This run uses the ASAP7 PDK with modified .lib files. The gates' delay, capacitance and power values were changed, so the results differ from those of the original ASAP7. The other PDK files (.lef, .gds, wire RC) are unchanged.

`src/rtl/vga_seq_pkg.sv`:
```
`default_nettype none
// ============================================================================
// Module      : vga_seq_pkg
// Description : Shared types and default widths for the VGA draw sequencer.
//               seq_state_t  - sequencer FSM encoding
//               SCR_*        - default coordinate/colour widths (160x120, 3-bit)
// Revision    : 1.0 - initial release
// ============================================================================
package vga_seq_pkg;

    typedef enum logic [2:0] {
        IDLE = 3'd0,
        SEEK = 3'd1,
        RUN  = 3'd2,
        GAP  = 3'd3,
        DONE = 3'd4
    } seq_state_t;

    localparam int SCR_X_W   = 8;
    localparam int SCR_Y_W   = 7;
    localparam int SCR_COL_W = 3;

endpackage
`default_nettype wire

```
`src/rtl/vga_client_mux.sv`:
```
`default_nettype none
// ============================================================================
// Module      : vga_client_mux
// Description : Combinational N-way pixel select. Forwards the x/y/colour/plot
//               of client idx when valid is high, otherwise drives all zero.
// Ports       : idx, valid                          - selection and gate
//               client_x/y/colour/plot              - packed client buses
//               vga_x/vga_y/vga_colour/vga_plot     - selected pixel
// Revision    : 1.0 - initial release
// ============================================================================
module vga_client_mux
    import vga_seq_pkg::*;
#(
    parameter int N_CLIENTS = 4,
    parameter int X_W       = SCR_X_W,
    parameter int Y_W       = SCR_Y_W,
    parameter int COL_W     = SCR_COL_W,
    parameter int IDX_W     = $clog2(N_CLIENTS)
) (
    input  logic [IDX_W-1:0]           idx,
    input  logic                       valid,
    input  logic [N_CLIENTS*X_W-1:0]   client_x,
    input  logic [N_CLIENTS*Y_W-1:0]   client_y,
    input  logic [N_CLIENTS*COL_W-1:0] client_colour,
    input  logic [N_CLIENTS-1:0]       client_plot,
    output logic [X_W-1:0]             vga_x,
    output logic [Y_W-1:0]             vga_y,
    output logic [COL_W-1:0]           vga_colour,
    output logic                       vga_plot
);

    always_comb begin
        vga_x      = '0;
        vga_y      = '0;
        vga_colour = '0;
        vga_plot   = 1'b0;
        for (int i = 0; i < N_CLIENTS; i++) begin
            if (valid && (idx == IDX_W'(i))) begin
                vga_x      = client_x[i*X_W +: X_W];
                vga_y      = client_y[i*Y_W +: Y_W];
                vga_colour = client_colour[i*COL_W +: COL_W];
                vga_plot   = client_plot[i];
            end
        end
    end

endmodule
`default_nettype wire

```
`src/rtl/vga_draw_sequencer.sv`:
```
`default_nettype none
// ============================================================================
// Module      : vga_draw_sequencer
// Description : Runs up to N_CLIENTS drawing clients one at a time through a
//               start/done handshake and muxes the running client's pixel
//               stream onto the single vga_adapter port. Supports a per-client
//               enable mask, loop mode, abort and auto-run after reset.
// Ports       : clk, rst_n                 - clock, async active-low reset
//               go, abort, loop, en_mask   - sequence control
//               client_start/done          - per-client handshake
//               client_x/y/colour/plot     - packed client pixel buses
//               vga_x/y/colour/plot        - muxed pixel to the adapter
//               busy, seq_done, cur_idx    - status
// Revision    : 1.0 - initial release
// ============================================================================
module vga_draw_sequencer
    import vga_seq_pkg::*;
#(
    parameter int N_CLIENTS = 4,
    parameter int X_W       = SCR_X_W,
    parameter int Y_W       = SCR_Y_W,
    parameter int COL_W     = SCR_COL_W,
    parameter int AUTO_RUN  = 1,
    localparam int IDX_W    = $clog2(N_CLIENTS)
) (
    input  logic                       clk,
    input  logic                       rst_n,
    input  logic                       go,
    input  logic                       abort,
    input  logic                       loop,
    input  logic [N_CLIENTS-1:0]       en_mask,
    output logic [N_CLIENTS-1:0]       client_start,
    input  logic [N_CLIENTS-1:0]       client_done,
    input  logic [N_CLIENTS*X_W-1:0]   client_x,
    input  logic [N_CLIENTS*Y_W-1:0]   client_y,
    input  logic [N_CLIENTS*COL_W-1:0] client_colour,
    input  logic [N_CLIENTS-1:0]       client_plot,
    output logic [X_W-1:0]             vga_x,
    output logic [Y_W-1:0]             vga_y,
    output logic [COL_W-1:0]           vga_colour,
    output logic                       vga_plot,
    output logic                       busy,
    output logic                       seq_done,
    output logic [IDX_W-1:0]           cur_idx
);

    localparam logic [N_CLIENTS-1:0] c_START_LSB = N_CLIENTS'(1);
    localparam logic [IDX_W-1:0]     c_LAST_IDX  = IDX_W'(N_CLIENTS - 1);

    seq_state_t           r_state;
    logic [IDX_W-1:0]     r_idx;
    logic [N_CLIENTS-1:0] r_mask;
    logic                 r_loop;
    logic [N_CLIENTS-1:0] r_start;
    logic                 r_busy;
    logic                 r_seq_done;
    // Set by reset; the first edge after release consumes it as an implicit go.
    logic                 r_auto_pend;

    logic                 w_go;
    logic [N_CLIENTS-1:0] w_go_mask;
    logic                 w_go_loop;
    logic                 w_found;
    logic [IDX_W-1:0]     w_found_idx;

    assign w_go      = go | r_auto_pend;
    assign w_go_mask = r_auto_pend ? '1   : en_mask;
    assign w_go_loop = r_auto_pend ? 1'b0 : loop;

    // Lowest enabled client at or above the current index. Scanning downwards
    // lets the last hit (the lowest index) win.
    always_comb begin
        w_found     = 1'b0;
        w_found_idx = '0;
        for (int i = N_CLIENTS - 1; i >= 0; i--) begin
            if (r_mask[i] && (IDX_W'(i) >= r_idx)) begin
                w_found     = 1'b1;
                w_found_idx = IDX_W'(i);
            end
        end
    end

    always_ff @(posedge clk or negedge rst_n) begin
        if (!rst_n) begin
            r_state     <= IDLE;
            r_idx       <= '0;
            r_mask      <= '0;
            r_loop      <= 1'b0;
            r_start     <= '0;
            r_busy      <= 1'b0;
            r_seq_done  <= 1'b0;
            r_auto_pend <= (AUTO_RUN != 0);
        end else begin
            r_auto_pend <= 1'b0;
            if (abort) begin
                r_state    <= IDLE;
                r_start    <= '0;
                r_busy     <= 1'b0;
                r_seq_done <= 1'b0;
            end else begin
                case (r_state)
                    IDLE, DONE: begin
                        if (w_go) begin
                            r_mask     <= w_go_mask;
                            r_loop     <= w_go_loop;
                            r_idx      <= '0;
                            r_state    <= SEEK;
                            r_busy     <= 1'b1;
                            r_seq_done <= 1'b0;
                        end
                    end
                    SEEK: begin
                        if (w_found) begin
                            r_state <= RUN;
                            r_idx   <= w_found_idx;
                            r_start <= c_START_LSB << w_found_idx;
                        end else if (r_loop && (r_mask != '0)) begin
                            r_idx <= '0;
                        end else begin
                            r_state    <= DONE;
                            r_busy     <= 1'b0;
                            r_seq_done <= 1'b1;
                        end
                    end
                    RUN: begin
                        // Only the running client's done counts.
                        if (client_done[r_idx]) begin
                            r_state <= GAP;
                            r_start <= '0;
                        end
                    end
                    GAP: begin
                        if (r_idx == c_LAST_IDX) begin
                            if (r_loop) begin
                                r_idx   <= '0;
                                r_state <= SEEK;
                            end else begin
                                r_state    <= DONE;
                                r_busy     <= 1'b0;
                                r_seq_done <= 1'b1;
                            end
                        end else begin
                            r_idx   <= r_idx + IDX_W'(1);
                            r_state <= SEEK;
                        end
                    end
                    default: begin
                        r_state <= IDLE;
                        r_start <= '0;
                        r_busy  <= 1'b0;
                    end
                endcase
            end
        end
    end

    assign client_start = r_start;
    assign busy         = r_busy;
    assign seq_done     = r_seq_done;
    assign cur_idx      = r_idx;

    // Pixel path is purely combinational so clients see no added latency.
    vga_client_mux #(
        .N_CLIENTS (N_CLIENTS),
        .X_W       (X_W),
        .Y_W       (Y_W),
        .COL_W     (COL_W),
        .IDX_W     (IDX_W)
    ) u_mux (
        .idx           (r_idx),
        .valid         (r_state == RUN),
        .client_x      (client_x),
        .client_y      (client_y),
        .client_colour (client_colour),
        .client_plot   (client_plot),
        .vga_x         (vga_x),
        .vga_y         (vga_y),
        .vga_colour    (vga_colour),
        .vga_plot      (vga_plot)
    );

endmodule
`default_nettype wire

```
`config.mk`:
```
export PLATFORM = asap7
export DESIGN_NAME = vga_draw_sequencer
export DESIGN_NICKNAME = d
export VERILOG_FILES = /design/src/rtl/vga_seq_pkg.sv /design/src/rtl/vga_client_mux.sv /design/src/rtl/vga_draw_sequencer.sv
export SDC_FILE = /design/constraint.sdc
export NUM_CORES = 1
export LEC_CHECK = 0
export BUFFER_PORTS_ARGS = -buffer_cell BUFx3_ASAP7_75t_R
export CORE_ASPECT_RATIO = 1.4
export CORE_MARGIN = 1.2
export CORE_UTILIZATION = 45
export CORNER = TC
export DETAILED_ROUTE_END_ITERATION = 16
export HOLD_SLACK_MARGIN = 10.0
export PLACE_DENSITY = 0.83
export SETUP_SLACK_MARGIN = 2.0
export SLEW_MARGIN = 20
export SYNTH_ARGS = -nofsm -noshare
export SYNTH_HDL_FRONTEND = slang
export SYNTH_SLANG_ARGS = --single-unit
export TC_NLDM_LIB_FILES = /design/modified/asap7sc7p5t_AO_RVT_TT_nldm_211120.lib /design/modified/asap7sc7p5t_INVBUF_RVT_TT_nldm_220122.lib /design/modified/asap7sc7p5t_OA_RVT_TT_nldm_211120.lib /design/modified/asap7sc7p5t_SIMPLE_RVT_TT_nldm_211120.lib /design/modified/asap7sc7p5t_SEQ_RVT_TT_nldm_220123.lib
```
`constraint.sdc`:
```
# times in ps, capacitances in fF
create_clock -name clk -period 270 [get_ports clk]
set_clock_uncertainty 5 [all_clocks]
set_input_delay 40.5 -clock clk [delete_from_list [all_inputs] [get_ports clk]]
set_output_delay 40.5 -clock clk [all_outputs]
set_load 2 [all_outputs]
```
`asap7_excerpts/config.mk`:
```
# Excerpt of asap7/config.mk
# The design's config.mk overrides what is set with ?=.
export DONT_USE_CELLS          = *x1p*_ASAP7* *xp*_ASAP7*
export DONT_USE_CELLS          += SDF* ICG*
export PLACE_DENSITY ?= 0.60
export MIN_ROUTING_LAYER       ?= M2
export MIN_CLK_ROUTING_LAYER   ?= M4
export MAX_ROUTING_LAYER       ?= M7
```
`asap7_excerpts/tech.lef`:
```
# Excerpt of asap7/lef/asap7_tech_1x_201209.lef
LAYER M2
  TYPE ROUTING ;
  DIRECTION HORIZONTAL ;
  WIDTH 0.018 ;
  PITCH 0.045 0.036 ;
END M2
LAYER M3
  TYPE ROUTING ;
  DIRECTION VERTICAL ;
  PITCH 0.036 ;
  WIDTH 0.018 ;
END M3
LAYER M4
  TYPE ROUTING ;
  DIRECTION HORIZONTAL ;
  PITCH 0.048 ;
  WIDTH 0.024 ;
END M4
LAYER M5
  TYPE ROUTING ;
  DIRECTION VERTICAL ;
  PITCH 0.048 ;
  WIDTH 0.024 ;
END M5
LAYER M6
  TYPE ROUTING ;
  DIRECTION HORIZONTAL ;
  PITCH 0.064 ;
  WIDTH 0.032 ;
END M6
LAYER M7
  TYPE ROUTING ;
  DIRECTION VERTICAL ;
  PITCH 0.064 ;
  WIDTH 0.032 ;
  TYPE ROUTING ;
  DIRECTION VERTICAL ;
END M7
# Excerpt of asap7/lef/asap7sc7p5t_28_R_1x_220121a.lef
SITE asap7sc7p5t
  CLASS CORE ;
  SIZE 0.054 BY 0.270 ;
END asap7sc7p5t
```
`asap7_excerpts/setRC.tcl`:
```
# Excerpt of asap7/setRC.tcl
# kohm/um and fF/um, for estimates until the routed wires are extracted.
set_layer_rc -layer M2 -resistance 4.62311E-02 -capacitance 1.84542E-01
set_layer_rc -layer M3 -resistance 3.63251E-02 -capacitance 1.53955E-01
set_layer_rc -layer M4 -resistance 2.03083E-02 -capacitance 1.89434E-01
set_layer_rc -layer M5 -resistance 1.93005E-02 -capacitance 1.71593E-01
set_layer_rc -layer M6 -resistance 1.18619E-02 -capacitance 1.76146E-01
set_layer_rc -layer M7 -resistance 1.25311E-02 -capacitance 1.47030E-01
set_wire_rc -signal -resistance 3.23151E-02 -capacitance 1.73323E-01
set_wire_rc -clock -resistance 5.13971E-02 -capacitance 1.44549E-01
```
`asap7_excerpts/modified/cells.lib`:
```
/* modified .lib: these are not the original PDK's values */
/* An excerpt, not the whole library; the values are the modified ones that the flow read. It holds,
   for a selection of cell families, the type with the most total area after synthesis. It also
   covers part of the worst setup path after synthesis. Some of that path's arcs have their delay
   table, with only the index points near the path's slews and loads. Where several tables fit an
   arc's edges, the slowest sets its delay; tables that set no delay on this path are left out. The
   other tables are samples, cut to their first index points. Units and nominal conditions, the same
   in each file, are given once. Everything else is left out. */
/* /design/modified/asap7sc7p5t_AO_RVT_TT_nldm_211120.lib (modified) */
library (asap7sc7p5t_AO_RVT_TT_nldm_211120) {
  delay_model : table_lookup;
  capacitive_load_unit (1,ff);
  leakage_power_unit : "1pW";
  time_unit : "1ps";
  voltage_unit : "1V";
  nom_voltage : 0.7;
  lu_table_template (delay_template_7x7_x1) {
    variable_1 : input_net_transition;
    variable_2 : total_output_net_capacitance;
  }
  power_lut_template (power_template_7x7_x1) {
    variable_1 : input_transition_time;
    variable_2 : total_output_net_capacitance;
  }
  cell (AO22x1_ASAP7_75t_R) {
    area : 0.13122;
    leakage_power () {
      value : 197.415;
    }
    pin (Y) {
      direction : output;
      function : "(A1 * A2) + (B1 * B2)";
      timing () {
        related_pin : "A2";
        timing_sense : positive_unate;
        timing_type : combinational;
        when : "(A1 * !B1 * B2)";
        cell_rise (delay_template_7x7_x1) {
          index_1 ("5, 10, 20");
          index_2 ("0.72, 1.44, 2.88");
          values ( \
            "17.5836, 20.5631, 25.7647", \
            "18.8162, 21.7907, 26.992", \
            "21.5183, 24.4849, 29.6894" \
          );
        }
      }
      internal_power () {
        related_pin : "B2";
        when : "(!A1 * !A2 * B1)";
        rise_power (power_template_7x7_x1) {
          index_1 ("5, 10, 20");
          index_2 ("0.72, 1.44");
          values ( \
            "0.0933741, 0.0972009", \
            "0.090828, 0.0942642", \
            "0.0865248, 0.0887866" \
          );
        }
      }
    }
    pin (A1) {
      direction : input;
      capacitance : 0.380752;
    }
    pin (A2) {
      direction : input;
      capacitance : 0.416748;
    }
    pin (B1) {
      direction : input;
      capacitance : 0.404871;
    }
    pin (B2) {
      direction : input;
      capacitance : 0.431911;
    }
  }
}
/* /design/modified/asap7sc7p5t_INVBUF_RVT_TT_nldm_220122.lib (modified) */
library (asap7sc7p5t_INVBUF_RVT_TT_nldm_211120) {
  lu_table_template (delay_template_7x7_x1) {
    variable_1 : input_net_transition;
    variable_2 : total_output_net_capacitance;
  }
  cell (BUFx2_ASAP7_75t_R) {
    area : 0.0729;
    pin (Y) {
      direction : output;
      function : "A";
      timing () {
        related_pin : "A";
        timing_sense : positive_unate;
        timing_type : combinational;
        cell_rise (delay_template_7x7_x1) {
          index_1 ("10, 20");
          index_2 ("2.88, 5.76");
          values ( \
            "14.6674, 18.7314", \
            "16.8399, 20.8132" \
          );
        }
      }
    }
    pin (A) {
      direction : input;
      capacitance : 0.571679;
    }
  }
  cell (BUFx3_ASAP7_75t_R) {
    area : 0.08748;
    leakage_power () {
      value : 251.702;
    }
    pin (Y) {
      direction : output;
      function : "A";
    }
    pin (A) {
      direction : input;
      capacitance : 0.673661;
    }
  }
  cell (INVx1_ASAP7_75t_R) {
    area : 0.04374;
    leakage_power () {
      value : 47.0661;
    }
    pin (Y) {
      direction : output;
      function : "!A";
    }
    pin (A) {
      direction : input;
      capacitance : 0.539337;
    }
  }
  cell (INVx2_ASAP7_75t_R) {
    area : 0.05832;
    pin (Y) {
      direction : output;
      function : "!A";
      timing () {
        related_pin : "A";
        timing_sense : negative_unate;
        timing_type : combinational;
        cell_rise (delay_template_7x7_x1) {
          index_1 ("20, 40");
          index_2 ("1.44, 2.88");
          values ( \
            "7.19596, 9.63248", \
            "9.66479, 13.0543" \
          );
        }
      }
    }
    pin (A) {
      direction : input;
      capacitance : 1.03774;
    }
  }
}
/* /design/modified/asap7sc7p5t_OA_RVT_TT_nldm_211120.lib (modified) */
library (asap7sc7p5t_OA_RVT_TT_nldm_211120) {
  lu_table_template (delay_template_7x7_x1) {
    variable_1 : input_net_transition;
    variable_2 : total_output_net_capacitance;
  }
  cell (OA21x2_ASAP7_75t_R) {
    area : 0.10206;
    leakage_power () {
      value : 227.612;
    }
    pin (Y) {
      direction : output;
      function : "(A1 * B) + (A2 * B)";
      timing () {
        related_pin : "A1";
        timing_sense : positive_unate;
        timing_type : combinational;
        cell_rise (delay_template_7x7_x1) {
          index_1 ("5, 10");
          index_2 ("1.44, 2.88, 5.76");
          values ( \
            "12.4106, 14.5805, 18.3467", \
            "13.3054, 15.4739, 19.2354" \
          );
        }
      }
    }
    pin (A1) {
      direction : input;
      capacitance : 0.449294;
    }
    pin (A2) {
      direction : input;
      capacitance : 0.473762;
    }
    pin (B) {
      direction : input;
      capacitance : 0.46385;
    }
  }
}
/* /design/modified/asap7sc7p5t_SIMPLE_RVT_TT_nldm_211120.lib (modified) */
library (asap7sc7p5t_SIMPLE_RVT_TT_nldm_211120) {
  lu_table_template (delay_template_7x7_x1) {
    variable_1 : input_net_transition;
    variable_2 : total_output_net_capacitance;
  }
  power_lut_template (power_template_7x7_x1) {
    variable_1 : input_transition_time;
    variable_2 : total_output_net_capacitance;
  }
  cell (AND2x4_ASAP7_75t_R) {
    area : 0.1458;
    pin (Y) {
      direction : output;
      function : "(A * B)";
      timing () {
        related_pin : "B";
        timing_sense : positive_unate;
        timing_type : combinational;
        cell_rise (delay_template_7x7_x1) {
          index_1 ("10, 20");
          index_2 ("2.88, 5.76");
          values ( \
            "16.7485, 19.7201", \
            "19.403, 22.367" \
          );
        }
      }
    }
    pin (A) {
      direction : input;
      capacitance : 0.7978;
    }
    pin (B) {
      direction : input;
      capacitance : 0.769405;
    }
  }
  cell (AND4x1_ASAP7_75t_R) {
    area : 0.10206;
    leakage_power () {
      value : 152.011;
    }
    pin (Y) {
      direction : output;
      function : "(A * B * C * D)";
    }
    pin (A) {
      direction : input;
      capacitance : 0.463804;
    }
    pin (B) {
      direction : input;
      capacitance : 0.430966;
    }
    pin (C) {
      direction : input;
      capacitance : 0.428457;
    }
    pin (D) {
      direction : input;
      capacitance : 0.442868;
    }
  }
  cell (NAND2x1_ASAP7_75t_R) {
    area : 0.08748;
    leakage_power () {
      value : 80.2872;
    }
    pin (Y) {
      direction : output;
      function : "(!A) + (!B)";
      timing () {
        related_pin : "A";
        timing_sense : negative_unate;
        timing_type : combinational;
        cell_rise (delay_template_7x7_x1) {
          index_1 ("5, 10, 20");
          index_2 ("0.72, 1.44, 2.88");
          values ( \
            "8.92431, 11.4735, 16.4456", \
            "10.3995, 13.0324, 17.9879", \
            "13.5456, 16.1289, 21.1458" \
          );
        }
      }
    }
    pin (A) {
      direction : input;
      capacitance : 0.782245;
    }
    pin (B) {
      direction : input;
      capacitance : 0.782361;
    }
  }
  cell (NOR2x1_ASAP7_75t_R) {
    area : 0.08748;
    leakage_power () {
      value : 138.686;
    }
    pin (Y) {
      direction : output;
      function : "(!A * !B)";
      timing () {
        related_pin : "A";
        timing_sense : negative_unate;
        timing_type : combinational;
        cell_rise (delay_template_7x7_x1) {
          index_1 ("5, 10");
          index_2 ("0.72, 1.44");
          values ( \
            "5.50771, 7.17269", \
            "6.40001, 8.07812" \
          );
        }
      }
    }
    pin (A) {
      direction : input;
      capacitance : 0.991346;
    }
    pin (B) {
      direction : input;
      capacitance : 1.00701;
    }
  }
  cell (OR2x2_ASAP7_75t_R) {
    area : 0.08748;
    leakage_power () {
      value : 184.729;
    }
    pin (Y) {
      direction : output;
      function : "(A) + (B)";
      timing () {
        related_pin : "A";
        timing_sense : positive_unate;
        timing_type : combinational;
        cell_rise (delay_template_7x7_x1) {
          index_1 ("5, 10");
          index_2 ("1.44, 2.88");
          values ( \
            "10.8403, 12.8169", \
            "11.8739, 13.8599" \
          );
        }
      }
      internal_power () {
        related_pin : "B";
        rise_power (power_template_7x7_x1) {
          index_1 ("5, 10");
          index_2 ("1.44, 2.88, 5.76");
          values ( \
            "0.154095, 0.161953, 0.169284", \
            "0.150593, 0.158392, 0.166016" \
          );
        }
      }
    }
    pin (A) {
      direction : input;
      capacitance : 0.445911;
    }
    pin (B) {
      direction : input;
      capacitance : 0.458272;
    }
  }
  cell (TIEHIx1_ASAP7_75t_R) {
    area : 0.04374;
    leakage_power () {
      value : 0.745308;
    }
    pin (H) {
      direction : output;
      function : "1";
    }
  }
}
/* /design/modified/asap7sc7p5t_SEQ_RVT_TT_nldm_220123.lib (modified) */
library (asap7sc7p5t_SEQ_RVT_TT_nldm_220123) {
  lu_table_template (delay_template_7x7) {
    variable_1 : input_net_transition;
    variable_2 : total_output_net_capacitance;
  }
  power_lut_template (passive_power_template_7x1) {
    variable_1 : input_transition_time;
  }
  cell (DFFASRHQNx1_ASAP7_75t_R) {
    area : 0.37908;
    leakage_power () {
      value : 277.013;
    }
    pin (QN) {
      direction : output;
      function : "IQN";
      timing () {
        related_pin : "CLK";
        timing_sense : non_unate;
        timing_type : rising_edge;
        cell_fall (delay_template_7x7) {
          index_1 ("5, 10");
          index_2 ("1.44, 2.88, 5.76");
          values ( \
            "45.9251, 53.1007, 63.7098", \
            "47.2877, 54.4669, 65.0759" \
          );
        }
      }
    }
    pin (CLK) {
      direction : input;
      capacitance : 0.467528;
      internal_power () {
        when : "(!D * !RESETN * !SETN * !QN)";
        rise_power (passive_power_template_7x1) {
          index_1 ("5, 10, 20");
          values ( \
            "0.37649, 0.372392, 0.365511" \
          );
        }
      }
    }
    pin (D) {
      direction : input;
      capacitance : 0.567296;
    }
    pin (RESETN) {
      direction : input;
      capacitance : 0.747188;
    }
    pin (SETN) {
      direction : input;
      capacitance : 1.09024;
    }
    ff (IQN,IQNN) {
      clear : "!SETN";
      clocked_on : "CLK";
      next_state : "!D";
      preset : "!RESETN";
    }
  }
}
```
# results with the modified .lib
# Cells and area after synthesis, for the excerpt's cell types
# synth_cells_by_type
lib_cell,n,area_um2
DFFASRHQNx1,17,6.444
AO22x1,29,3.805
OR2x2,11,0.962
OA21x2,9,0.919
INVx1,18,0.787
AND4x1,7,0.714
BUFx3,7,0.612
NAND2x1,7,0.612
NOR2x1,4,0.350
AND2x4,2,0.292
INVx2,5,0.292
BUFx2,2,0.146
TIEHIx1,1,0.044
other types (19),68,7.829
total,187,23.809

# Cell delays on the worst setup path before layout
# Ideal clock, no wire load.
# synth_launch
path_kind,register to output
launch_clock_arrival_ps,0.0
# synth_path_arcs
lib_cell,pins,edge_in_out,input_transition_ps,fanout,output_load_fF,cell_delay_ps,out_arrival_ps
DFFASRHQNx1,CLK -> QN,rise -> fall,0.0,8,4.29,56.9,56.9
INVx2,A -> Y,fall -> rise,37.2,5,2.61,12.0,68.9
AND2x4,B -> Y,rise -> rise,13.6,5,2.18,17.0,85.9
AND4x1,D -> Y,rise -> rise,9.1,1,0.57,24.5,110.3
BUFx2,A -> Y,rise -> rise,11.4,10,4.38,17.1,127.4
BUFx3,A -> Y,rise -> rise,15.2,10,4.12,15.2,142.6
AO22x1,A2 -> Y,rise -> rise,10.8,1,0.44,17.9,160.5
OR2x2,A -> Y,rise -> rise,8.4,1,2.00,12.3,172.8
# synth_path_end
t_arrival_ps,172.8
required_ps,224.5
path_slack_ps,51.7

# results with the modified .lib
==> results by stage <==
Routing:
- The count of nets left with antenna violations after detail routing is 0.
- Dividing the detail-routed via count by the number of cells gives approximately 6.5.
- The wire length reported by the detailed router is between 700 and 800 microns.
- After the first detailed-routing iteration, the DRC count stood at 73.
- Summing over every cut layer, the via total after detailed routing is 2500.
- After detailed routing, the average wire length per cell comes to roughly 1.9 microns.
- After detailed routing, the number of remaining DRC violations is 0.
- For this run, the detailed router's first-pass iteration total came to 4.

Synthesis:
- The share of flip-flops with an asynchronous set or reset is 100%.
- Counting every instance in the synthesized netlist gives 187.
- The yosys synthesis warning count is 1.
- After synthesis the netlist holds a flip-flop and latch count of 17.
- The most instantiated library cell after synthesis is AO22x1.
- The dominant synthesized flop cell is DFFASRHQNx1.
- The cell type contributing the most total cell area after synthesis is DFFASRHQNx1.
- The number of library cell types mapped by synthesis is 32.
- By area the synthesized netlist is led by DFFASRHQNx1, AO22x1, AO221x1.
- In this run the biggest area consumer among cell types represents between 20% and 30% of the synthesized area.
- The fraction of the yosys area taken by sequential cells is 27.1%.
- The synthesized netlist occupies a cell area of around 24 sq um.
- Counting instances in the post-synthesis netlist gives the leading cell types as AO22x1, INVx1, DFFASRHQNx1.
- In this run the mean area of a mapped cell was roughly 0.13 sq um.

Run:
- The tool flagged a number of max-cap violations equal to 0.

Power:
- For this design the ratio of total power to cell area is ~10000 nW/um^2.
- The net switching power is roughly 0.12 mW.
- The overall power consumption is between 0.3 and 0.4 mW.
- Combinational logic is responsible for slightly below 60% of the overall power.
- Cell internal power was estimated by the tool at between 0.2 and 0.25 mW.
- In this run the static leakage power is roughly 44 nW.
- The switching share of total power is 32.4%.
- Across the VDD grid, the largest voltage drop is just under 2 mV.
- The clock network power share is a little under an eighth.
- Of the total power, registers draw 30.5%.

GRT:
- The global-route total usage across every layer is 9.31%.
- The global-route wire length before repair is about 1100 microns.
- The maximum number of pins on one net before global-route repair is 20.
- The leftover overflow at the end of global routing is 0.
- The number of global-route vias before repair is 2373.

Floorplanning:
- The die extent in x is 8.55 microns.
- The die is 11.0 microns tall.
- The floorplan step defined a die boundary enclosing 94.1 sq um.
- For this configuration, the core starts out at a cell density of 46.6%.
- between 100 and 150 I/O pins were placed.
- The area of the core region is just over 50 sq um.
- The standard-cell row count is 31.

Timing:
- The final period utilization is slightly below 100%.
- Setup repair after global routing left no endpoint under its margin.
- The slew at the pin closest to its max-slew limit is 51.6 ps.
- The final setup TNS is 0 ps.
- The routed design could run at a clock period as short as ~260 ps.
- The total count of hold-check failures in the final report is 0.
- The number of pins exceeding their max-slew limit in the final report is 0.
- The final count of negative-setup-slack endpoints is 0.
- The relative slew slack is 83.9%.
- The maximum clock frequency is roughly 3800 MHz.

Placement:
- The estimated wirelength of the detail-placed design is approximately 630 microns.
- The final weighted congestion in routability-driven placement is 0.583.
- Including well taps, the total number of placed cells is approximately 380.
- During placement, the flow inserted port buffers numbering between 100 and 150.

Finish:
- The number of cells in the finished layout apart from fillers is between 300 and 400.
- The final layout contains slightly above 400 nets.
- After filler insertion, the fill cell instance count of the layout stands at 285.
- The post-synthesis to final-layout area growth is 53.0%.
- 0 antenna diodes ended up in the layout.
- The share of post-route cells with drive strength above 1 is between 50 and 60%.

Clocking:
- The level count of the clock H-tree is 1.
- Post-CTS timing repair inserted 0 buffers for setup.
- The clock sink count is 17.
- Buffers inserted during clock tree synthesis total 3.
- The CTS clock-pin slew for the worst setup and hold paths is around 20 ps.
- At the later pin of the worst-skew pair, clock insertion delay measures 29 ps.
- The buffer type at the clock tree root is BUFx2.
- TritonCTS built the clock tree.
- The largest buffer count on any clock path is 2.

Worst setup path:
- STA classifies the critical path endpoint as an output pin.
- The critical path is of the flip-flop to output pin type.
- STA puts the critical path data arrival time at between 200 and 250 ps.
- The worst setup path is launched from a flip-flop.
- Data on the critical path is required at its endpoint by 225 ps.
- The largest driver fanout on the critical path is 19.

Run status:
- The run finished with clean final reports.

Hold path:
- The path class of the tightest hold or removal check is input pin to asynchronous set/reset pin.
[kinds of logic after synthesis]
kind of cell	Yosys count	synth area share, %
AOI/OAI and AO/OA	80	42.3
and+or+nand+nor	55	22.0
buffers and inverters	33	8.33
DFF	17	27.1
other	2	0.367
[area by class of cell]
type | instances | area [sq um] | share of cell area (%)
Multi-Input combinational cell | 135 | 15.3 | 42.1
Tie cell | 18 | 0.787 | 2.16
Timing Repair Buffer | 123 | 10.7 | 29.5
Clock inverter | 1 | 0.0437 | 0.120
Sequential cell | 17 | 6.44 | 17.7
Tap cell | 62 | 1.81 | 4.96
Inverter | 23 | 1.08 | 2.96
Clock buffer | 3 | 0.219 | 0.600
[final timing paths]
check / slack (ps) / cells past startpoint / from / endpoint
worst max-delay path: 10 / 6 / r_state[1]$_DFFE_PN0P_ / vga_y[1]
worst min-delay path: 19 / 3 / rst_n / seq_done$_DFFE_PN0P_
worst max register to register: 75 / 6 / r_mask[2]$_DFFE_PN0P_ / cur_idx[0]$_DFFE_PN0P_
worst min register to register: 36 / 1 / busy$_DFFE_PN0P_ / busy$_DFFE_PN0P_
max in group asynchronous: 210 / 3 / rst_n / r_auto_pend$_DFF_PN1_
min in group clk: 26 / 3 / abort / r_state[1]$_DFFE_PN0P_
[stage by stage]
stage	utilization (%)	hold WS (ps)	setup WS [ps]	cell area, sq um
after floorplan	-	14.4	51.7	24.5
after global placement	70.5	35.8	32.2	36.0
after detailed placement	70.5	35.5	29.2	36.0
after CTS	71.2	10.7	10.8	36.4
after global routing	71.3	19.2	2.15	36.4
final	71.3	19.3	9.54	36.4
[routing by layer]
layer	vias up	routed length (microns)	GRT usage, %
M1	960	-	-
M2	1275	236	19.5
M3	228	332	19.0
M7	-	0	0
M4	37	142	4.12
M6	0	0	0
M5	0	32	2.62
[critical path: stages, from the launching register on]
cell and delay (ps):
DFFASRHQNx1 52, INVx2 11, AND2x4 17, AND4x2 48
AO22x1 27, AO221x1 16, BUFx3 13
[repair_timing]
item                       in CTS  in global routing
gates resized for setup         2                  0
setup endpoints to repair      11                  0
hold endpoints to repair       17                  4
hold buffers                    1                  1
[registers in the layout (all words and copies together), names as in the netlist]
name and count:
r_mask 4, busy 1, seq_done 1, r_auto_pend 1
cur_idx 2, client_start 4, r_loop 1, r_state 3
[layout by cell type, fill, tap and decap left out]
cell type / n
OAI21x1: 5
AND4x2: 3
AND3x1: 7
OR2x2: 11
OA31x2: 2
TIEHIx1: 17
AND2x4: 2
OR4x1: 1
INVx1: 19
OA21x2: 9
NAND3x1: 1
OR3x1: 7
OR5x1: 1
AND4x1: 5
BUFx2: 5
INVx2: 5
AO21x1: 8
AOI21x1: 4
TIELOx1: 1
DFFASRHQNx1: 17
OA211x2: 5
AO32x1: 5
AO22x1: 29
AO221x1: 11
NAND2x1: 7
NOR2x1: 4
OA221x2: 1
BUFx3: 121
NOR2x2: 1
AND2x2: 5
OA22x2: 1
[power groups by stage]
stage	Clock (mW)	Sequential [mW]	Combinational [mW]
global placement	0	0.113	0.208
global route	0.0451	0.112	0.220
CTS	0.0424	0.111	0.211
finish	0.0422	0.111	0.211
detailed placement	0	0.114	0.210
floorplan	0	0.114	0.121
Note: power is estimated with default switching activity, not from simulation.
